`config.mk`:
```
export PLATFORM = asap7
export DESIGN_NAME = nonlinear_round_cipher
export DESIGN_NICKNAME = d
export VERILOG_FILES = /design/src/rtl/nonlinear_round_cipher.sv
export SDC_FILE = /design/constraint.sdc
export NUM_CORES = 1
export LEC_CHECK = 0
export BUFFER_PORTS_ARGS = -buffer_cell BUFx4_ASAP7_75t_R
export CAP_MARGIN = 20
export CORE_MARGIN = 1.5
export CORE_UTILIZATION = 40
export CORNER = BC
export CTS_BUF_LIST = BUFx8_ASAP7_75t_R
export DETAILED_ROUTE_END_ITERATION = 7
export SLEW_MARGIN = 5
export SYNTH_ARGS = -nofsm -noshare
export SYNTH_HDL_FRONTEND = slang
export SYNTH_SLANG_ARGS = --single-unit
```
`constraint.sdc`:
```
# times in ps, capacitances in fF
create_clock -name clk -period 250 [get_ports clk]
set_input_delay 50 -clock clk [delete_from_list [all_inputs] [get_ports clk]]
set_output_delay 50 -clock clk [all_outputs]
set_load 0.5 [all_outputs]
```
`src/rtl/nonlinear_round_cipher.sv`:
```
// Iterative keyed nonlinear round cipher: ROUNDS rounds per N-bit block, one round per clock.
// Optional macro NLRC_BLOCK_COUNT_EN adds a 16-bit count of completed output handshakes.
module nonlinear_round_cipher #(
    parameter int N      = 8,
    parameter int ROUNDS = 4
) (
    input  logic         clk,
    input  logic         rst,
    input  logic         in_valid,
    output logic         in_ready,
    input  logic [N-1:0] data_in,
    input  logic [N-1:0] key,
    output logic         out_valid,
    input  logic         out_ready,
    output logic [N-1:0] data_out,
    output logic         busy
`ifdef NLRC_BLOCK_COUNT_EN
    ,
    output logic [15:0]  block_count
`endif
);

    localparam int RW = (ROUNDS > 1) ? $clog2(ROUNDS) : 1;
    localparam logic [RW-1:0] LAST_RND = RW'(ROUNDS - 1);

    typedef enum logic [1:0] {
        IDLE,
        RUN,
        DONE
    } fsm_e;

    fsm_e          fsm_q;
    logic [N-1:0]  state_q;
    logic [N-1:0]  key_q;
    logic [RW-1:0] rnd_q;
    logic          in_ready_q;
    logic          out_valid_q;
    logic          busy_q;

    logic [N-1:0]  rk_d;
    logic [N-1:0]  t_d;
    logic [N-1:0]  state_d;
    int            rot_amt;

    // Round key is the captured key rotated left by (rnd mod N), XORed with the round index.
    always_comb begin
        rot_amt = int'(rnd_q) % N;
        rk_d    = N'(({key_q, key_q} << rot_amt) >> N) ^ N'(rnd_q);
        t_d     = state_q ^ rk_d;
        state_d = t_d;
        for (int i = 0; i < N; i++) begin
            state_d[i] = t_d[i] ^ (t_d[(i + 1) % N] & rk_d[i]);
        end
    end

    // NOTE: all state is updated with non-blocking assignments so every register
    // samples the pre-edge values, independent of statement order in this block.
    always_ff @(posedge clk) begin
        if (rst) begin
            fsm_q       <= IDLE;
            state_q     <= '0;
            key_q       <= '0;
            rnd_q       <= '0;
            in_ready_q  <= 1'b1;
            out_valid_q <= 1'b0;
            busy_q      <= 1'b0;
        end else begin
            case (fsm_q)
                IDLE: begin
                    if (in_valid) begin
                        state_q    <= data_in;
                        key_q      <= key;
                        rnd_q      <= '0;
                        fsm_q      <= RUN;
                        in_ready_q <= 1'b0;
                        busy_q     <= 1'b1;
                    end
                end
                RUN: begin
                    state_q <= state_d;
                    if (rnd_q == LAST_RND) begin
                        // Counter parks at zero so it never exceeds ROUNDS-1.
                        rnd_q       <= '0;
                        fsm_q       <= DONE;
                        busy_q      <= 1'b0;
                        out_valid_q <= 1'b1;
                    end else begin
                        rnd_q <= rnd_q + 1'b1;
                    end
                end
                DONE: begin
                    if (out_ready) begin
                        fsm_q       <= IDLE;
                        out_valid_q <= 1'b0;
                        in_ready_q  <= 1'b1;
                    end
                end
                default: begin
                    fsm_q       <= IDLE;
                    in_ready_q  <= 1'b1;
                    out_valid_q <= 1'b0;
                    busy_q      <= 1'b0;
                end
            endcase
        end
    end

    assign in_ready  = in_ready_q;
    assign out_valid = out_valid_q;
    assign busy      = busy_q;
    assign data_out  = state_q;

`ifdef NLRC_BLOCK_COUNT_EN
    logic [15:0] block_count_q;

    always_ff @(posedge clk) begin
        if (rst) begin
            block_count_q <= '0;
        end else if (out_valid_q && out_ready) begin
            block_count_q <= block_count_q + 16'd1;
        end
    end

    assign block_count = block_count_q;
`endif

endmodule

```
Word-level counts from Yosys, hierarchy flattened
Index checks and enable logic that the tools add are counted.

Add/subtract/negate cells: 1. Multiplexer cells: 18. Bitwise operators: 21. Shift-type cells: 1. Reductions and logical operators: 8. Eq/ne operators: 6.

Operators by type and width (number): one-hot mux 8 bit (2 select lines) (1); left shift 16 x 2 -> 16 bit (1); AND reduction 3 bit (4); two-way mux 2 bit (5); one-hot mux 1 bit (3 select lines) (3); bitwise AND 1 bit (8); two-way mux 8 bit (1); bitwise XOR 1 bit (8); bitwise XOR 8 x 2 -> 8 bit (1); bitwise XOR 8 bit (1); two-way mux 1 bit (6); inequality test 2 bit (second input constant) (3); one-hot mux 2 bit (3 select lines) (1); equality test 2 bit (second input constant) (2); one-hot mux 2 bit (2 select lines) (1); AND reduction 2 bit (2); NOT 1 bit (3); adder 2 x 1 -> 2 bit (second input constant) (1); equality test 2 x 1 -> 1 bit (second input constant) (1); logical NOT 2 bit (1); nonzero test 2 bit (1).

Bits in registers: 23. Logic and storage cells: 62.

Depth between registers and ports, before layout
Gate-level depths: netlist (run 1).

Depth in word-level cells: 6. Mapped depth: 8. Depth with buffers taken out: 6.

Worst setup path after synthesis (run 1)
No wires, ideal clock.

Path type: register to register. Start: register rnd_q[0]. End: register state_q[6], in the netlist data_out[6]. Stages on the path, launching flop included: 7. Arrival: 178.2 ps. Setup slack: 56.9 ps. Data required time: 235.1 ps. Buffers on the path: 0. Path through: DFFHQNx1 INVx2 OA211x2 AOI21x1 XNOR2x2 NAND3x1 AND5x1.

Cells in the longest elaborated chain, start to end: 6.

Ends and longest elaborated chain: from (decl) (line 35) `logic [RW-1:0] rnd_q;`; from (signal assigned) (line 88) `rnd_q <= rnd_q + 1'b1;`; left shift 16 x 2 -> 16 bit * (line 48) `rk_d = N'(({key_q, key_q} << rot_amt) >> N) ^ N'(rnd_q);`; bitwise XOR 8 x 2 -> 8 bit * (line 48); bitwise XOR 8 bit (line 49) `t_d = state_q ^ rk_d;`; bitwise AND 1 bit (line 52) `state_d[i] = t_d[i] ^ (t_d[(i + 1) % N] & rk_d[i]);`; bitwise XOR 1 bit * (line 52); one-hot mux 8 bit (2 select lines) * (line 68) `case (fsm_q)`; to (signal assigned) (line 71) `state_q <= data_in;`; to (signal assigned) (line 80) `state_q <= state_d;`; to (decl) (line 33) `logic [N-1:0] state_q;`.

Every way passes the cells marked *; elsewhere a longest branch is shown, timed or not. A chain may end at the register's enable or synchronous reset.

Final worst setup path (run 1)
Start: register rnd_q[1]. End: register state_q[6], in the netlist data_out[6].

Same word-level chain as after synthesis.

==> flow_metrics.py, run 1 <==
metrics = {
    "outcome": {
        "status": "finished, final reports clean",
    },
    "sta": {
        "tns_ps": 0,
        "min_period_over_period_pct": 81.2,
        "tightest_slew_ps": 94.0,
        "period_needed_ps": 203,
        "hold_viol_final": 0,
        "setup_viol": 0,
        "drv_slew": 0,
        "finalWorstSetupSlack_ps": 47.0,
        "rsz0062_at_grt": "no",
        "slew_headroom_pct": 70.6,
        "fmax_mhz": 4930,
        "fin_worst_skew_ps": 1.79,
    },
    "pwr": {
        "p_clk_share_pct": 19.8,
        "p_total_uw": 510,
        "internal-power_uw": 345,
        "switching_share_pct": 32.4,
        "seqPwrFrac_pct": 36.9,
        "power_frac_comb_pct": 43.3,
        "p_leak_uw": 0.0175,
        "peakVddDrop_mv": 4.68,
        "p_switching_uw": 165,
        "powerDensity_nw_per_um2": 18600,
    },
    "floorplan": {
        "die_area_um2": 112,
        "fp.dieW_um": 10.6,
        "die_h_um": 10.6,
        "start_util_pct": 41.9,
        "core-area_um2": 55.1,
        "std_cell_rows": 27,
        "io_pins": 31,
    },
    "drt": {
        "drt_iter0_markers": 31,
        "via_per_inst": 6.30,
        "postRouteAntennaNets": 0,
        "wl_m3_um": 213,
        "dr.pass1.iters": 6,
        "routed_wl_um": 449,
        "vias": 1688,
        "top_layer": "M5",
        "wire_per_inst_um": 1.68,
        "drc": 0,
        "dr_wl_m4_um": 31,
        "m2_length_um": 186,
    },
    "setup_path": {
        "cp-end-kind": "register",
        "crit_path_start_kind": "register",
        "cp_data_arrival_time_ps": 230,
        "critPathRequiredTime_ps": 277,
        "cp_max_fo": 25,
        "critPathKind": "register to register",
    },
    "clocking": {
        "cts-hold-fix-buffers": 0,
        "clockRootBuffer": "BUFx8",
        "clkLatencyLatePin_ps": 35,
        "cts_tree": "done",
        "htreeDepth": 1,
        "post-cts-setup-buffers": 0,
        "cts_buffers": 3,
        "cts.sinks": 23,
        "clk_path_buf_depth": 2,
        "cts_resized": 0,
        "cts.clk_slew.worst_paths_ps": 13,
    },
    "final_layout": {
        "seq_area_um2": 6.71,
        "final_nets": 235,
        "fillCellCount": 298,
        "layout-drive-gt1-share_pct": 44.9,
        "diodes": 0,
        "multi_input_area_um2": 14.2,
        "area_growth_pct": 19.0,
    },
    "global_route": {
        "grt_max_degree": 26,
        "groute.usage.overall_pct": 5.16,
        "grt_pass1_wl_um": 768,
        "grt_overflow": 0,
        "grt_pass1_vias": 1658,
    },
    "yosys": {
        "syn_nets": 208,
        "yosysTopAreaCell": "DFFHQNx1",
        "synthTopCellsByCount": "OA211x2, DFFHQNx1, INVx1",
        "yosysTopAreaCellShare_pct": 29.0,
        "async_reset_ff_share_pct": 0,
        "syn_inst": 188,
        "ys_types": 31,
        "synthTopCellsByArea": "DFFHQNx1, OA211x2, NAND2x1",
        "synth_most_common_cell": "OA211x2",
        "synth.avg_cell_area_um2": 0.123,
        "synth_area_um2": 23.1,
        "synth-seq-area-share_pct": 29.0,
        "yosysWarnings": 1,
        "synth-seq-cells": 23,
        "ys_dominant_reg_cell": "DFFHQNx1",
    },
    "placed_design": {
        "place_ws_ps": 46.4,
        "place.detailed.hpwl_um": 363,
        "gp_congestion": 0.518,
        "port_buffers": 30,
    },
    "worst_hold_path": {
        "worstHoldPathType": "primary input to register",
    },
    "job": {
        "drv_cap": 0,
    },
}
-- per-stage QoR --
stage	cells	hold slack (ps)	util (%)	cell area (um^2)
3_3_place_gp	264	44.3	48.9	26.9
6_report	268	29.7	49.9	27.5
3_5_place_dp	264	44.8	48.9	26.9
5_1_grt	268	29.5	49.9	27.5
4_1_cts	268	28.7	49.9	27.5
2_1_floorplan	188	43.3	-	23.1
-- power groups by stage --
stage	clock, uW	combinational [uW]	sequential [uW]
2_1_floorplan	0	185	189
3_3_place_gp	0	220	192
3_5_place_dp	0	222	193
4_1_cts	103	222	188
5_1_grt	107	232	190
6_report	101	221	188
-- critical path: stages, from the launching register on --
cell      delay, ps
DFFHQNx1         36
BUFx3            32
NAND2x1          11
OA211x2          30
AOI21x1          12
XNOR2x2          28
NAND3x1          12
AND5x1           30
-- cell type report --
class | instances | share of cell area (%)
clock buffer | 3 | 1.91
clock inverter | 1 | 0.159
inverter | 25 | 4.08
multi-input combinational | 129 | 51.6
sequential | 23 | 24.4
tap | 54 | 5.73
timing repair buffer | 33 | 12.1
-- flip-flops by register name, summed over array words and instances, names as in the netlist --
signal	flops
data_out	8
key_q	8
fsm_q	2
rnd_q	2
busy	1
in_ready	1
out_valid	1
-- path summary, 6_finish.rpt --
kind / startpoint / to / slack (ps) / cells after the start
min reg2reg: in_ready / in_ready / 45 / 2
min: rst / fsm_q[1] / 30 / 2
max reg2reg: rnd_q[1] / data_out[6] / 47 / 7
max: rnd_q[1] / data_out[6] / 47 / 7
-- cell usage in the layout (no fill, tap or decap), drive strengths merged --
cell,n
BUF,36
OA211,27
INV,26
DFFHQN,23
NAND2,20
AO21,12
OA21,10
OR3,8
OR2,8
XNOR2,8
AND3,6
AND2,5
AOI21,4
OAI21,4
NOR2,3
NAND3,2
AND4,2
AO221,2
AO211,2
AND5,1
NOR3,1
AOI211,1
OA31,1
AOI221,1
AO22,1
-- metal layers --
metal	up-vias	GRT usage, %
M6	0	0
M7	-	0
M1	702	-
M5	0	1.38
M4	17	1.98
M2	900	11.7
M3	69	10.0
-- logic make-up (layout without fill, tap and decap cells) --
kind of cell | after synthesis | count (layout) | share of synthesized area [%]
buf+inv | 36 | 62 | 9.53
compound gates | 65 | 65 | 33.1
flops | 23 | 23 | 29.0
xor+xnor | 8 | 8 | 5.74
simple gates | 56 | 56 | 22.6
No activity file was read; power rests on OpenSTA's default activity.
==> run 2, diff against run 1 <==
==> constraint.sdc (replaced) <==
# times in ps, capacitances in fF
create_clock -name clk -period 192 [get_ports clk]
set_input_delay 38.4 -clock clk [delete_from_list [all_inputs] [get_ports clk]]
set_output_delay 38.4 -clock clk [all_outputs]
set_load 0.5 [all_outputs]
==> flow_metrics.py, run 2 (synthesis gave the netlist of run 1 again) <==
metrics = {
    "placed_design": {
        "dp.cells": 272,
        "port_buffers": 30,
        "place_area_um2": 27.8,
        "gp_congestion": 0.517,
        "place.detailed.hpwl_um": 371,
    },
    "outcome": {
        "status": "finished, final reports clean",
    },
    "global_route": {
        "grt_overflow": 0,
        "grt_pass1_vias": 1732,
        "groute.usage.overall_pct": 5.26,
        "grt_max_degree": 22,
        "grt_pass1_wl_um": 783,
    },
    "final_layout": {
        "final_common_cell": "BUFx4",
        "fin_area_um2": 28.8,
        "multi_input_area_um2": 14.3,
        "seq_area_um2": 6.72,
        "area_growth_pct": 24.5,
        "fin_cells": 280,
        "diodes": 0,
        "fillCellCount": 328,
        "final_nets": 247,
        "layout-drive-gt1-share_pct": 48.7,
        "finish.utilization_pct": 52.2,
        "final_cell_mix": "BUFx4, OA211x2, INVx1",
    },
    "floorplan": {
        "start_util_pct": 41.9,
        "io_pins": 31,
        "die_area_um2": 112,
        "std_cell_rows": 27,
        "die_h_um": 10.6,
        "fp.dieW_um": 10.6,
        "core-area_um2": 55.1,
    },
    "setup_path": {
        "path_buf_inv": 1,
        "slowest_delay_ps": 43,
        "cp_max_fo": 5,
        "slowest_stage": "DFFHQNx1",
        "cp-end-kind": "register",
        "crit_family": "simple AND/OR/NAND/NOR gates",
        "critPathKind": "register to register",
        "r2r_start": "rnd_q[1]",
        "crit_path_start_kind": "register",
        "r2r_end": "data_out[6]",
        "cp_cell_sequence": "BUFx2 > NAND2x1 > OA21x2 > AO21x1 > XNOR2x2 > OR3x1 > AND5x1",
        "ff2ff_setup_slack_ps": 4,
        "cp_data_arrival_time_ps": 215,
        "critPathRequiredTime_ps": 219,
        "r2r_cells": 7,
    },
    "pwr": {
        "p_leak_uw": 0.0192,
        "peakVddDrop_mv": 5.82,
        "powerDensity_nw_per_um2": 24000,
        "p_total_uw": 690,
    },
    "sta": {
        "setup_viol": 0,
        "tightest_slew_ps": 80.4,
        "fmax_mhz": 5320,
        "period_needed_ps": 188,
        "hold_viol_final": 0,
        "drv_slew": 0,
        "slew_headroom_pct": 74.9,
        "fin_worst_skew_ps": 2.04,
        "tns_ps": 0,
        "min_period_over_period_pct": 97.9,
        "rsz0062_at_grt": "yes",
    },
    "drt": {
        "wire_per_inst_um": 1.68,
        "dr.pass1.iters": 3,
        "drc": 0,
        "drt_iter0_markers": 28,
        "postRouteAntennaNets": 0,
        "routed_wl_um": 471,
        "m2_length_um": 193,
        "wl_m3_um": 229,
        "vias": 1794,
        "dr_wl_m4_um": 33,
        "via_per_inst": 6.41,
    },
    "clocking": {
        "clk_path_buf_depth": 2,
        "htreeDepth": 1,
        "clkLatencyLatePin_ps": 36,
        "cts_tree": "done",
        "cts.clk_slew.worst_paths_ps": 13,
        "cts.sinks": 23,
        "clockRootBuffer": "BUFx8",
        "cts_buffers": 3,
    },
    "worst_hold_path": {
        "hold_depth": 2,
        "hp-start": "rst",
        "worstHoldPathType": "primary input to register",
        "min_to": "fsm_q[1]",
    },
    "job": {
        "drv_cap": 0,
    },
}
## run 2: changes by cell type in the layout (fill, tap and decap cells not counted)
cell / delta
BUFx3: +8
BUFx6f: +3
BUFx2: +1
DFFHQNx1: -1
DFFHQNx2: +1
NAND2x1: -1
NAND2x2: +1
## run 2: worst max path at each step
stage	from	end	cells past startpoint
floorplan	rnd_q[1]	data_out[2]	8
global placement	rnd_q[1]	data_out[6]	7
detailed placement	rnd_q[1]	data_out[6]	7
CTS	rnd_q[1]	data_out[6]	7
global route	rnd_q[1]	data_out[6]	7
finish	rnd_q[1]	data_out[6]	7
## run 2: per-stage QoR
step,hold WS (ps),worst slack [ps]
global route,18.1,-0.452
finish,18.0,4.00
CTS,17.3,2.79
detailed placement,45.3,-1.27
floorplan,33.7,1.36
global placement,44.2,-0.0952
## run 2: area by class of cell
| class | count | area share [%] |
|---|---|---|
| tap | 54 | 5.47 |
| inverter | 25 | 3.90 |
| multi-input combinational | 129 | 49.5 |
| timing repair buffer | 45 | 15.8 |
| sequential | 23 | 23.4 |
| clock inverter | 1 | 0.152 |
| clock buffer | 3 | 1.82 |
## run 2: timing repair
| action | CTS | global route |
|---|---|---|
| endpoints found under the setup margin | 0 | 3 |
| hold endpoints to repair | 0 | 0 |
| resized for setup | 0 | 2 |
| setup buffers | 0 | 2 |
| hold buffers | 0 | 0 |
## run 2: worst reg2reg max path: stages (launching register included)
cell and delay (ps):
DFFHQNx1 43, BUFx2 25, NAND2x1 10, OA21x2 19
AO21x1 19, XNOR2x2 24, OR3x1 12, AND5x1 29
## run 2: routing by layer
metal / part of all wire (%) / GRT usage, % / vias to the layer above
M1: - / - / 727
M2: 41 / 11.5 / 965
M3: 49 / 10.9 / 80
M4: 7.0 / 1.62 / 22
M5: 3.2 / 1.34 / 0
M6: 0 / 0 / 0
M7: 0 / 0 / -
## run 2: power breakdown
| group | switching (uW) | internal, uW |
|---|---|---|
| clock network | 61.2 | 72.4 |
| logic | 137 | 175 |
| registers | 25.6 | 218 |
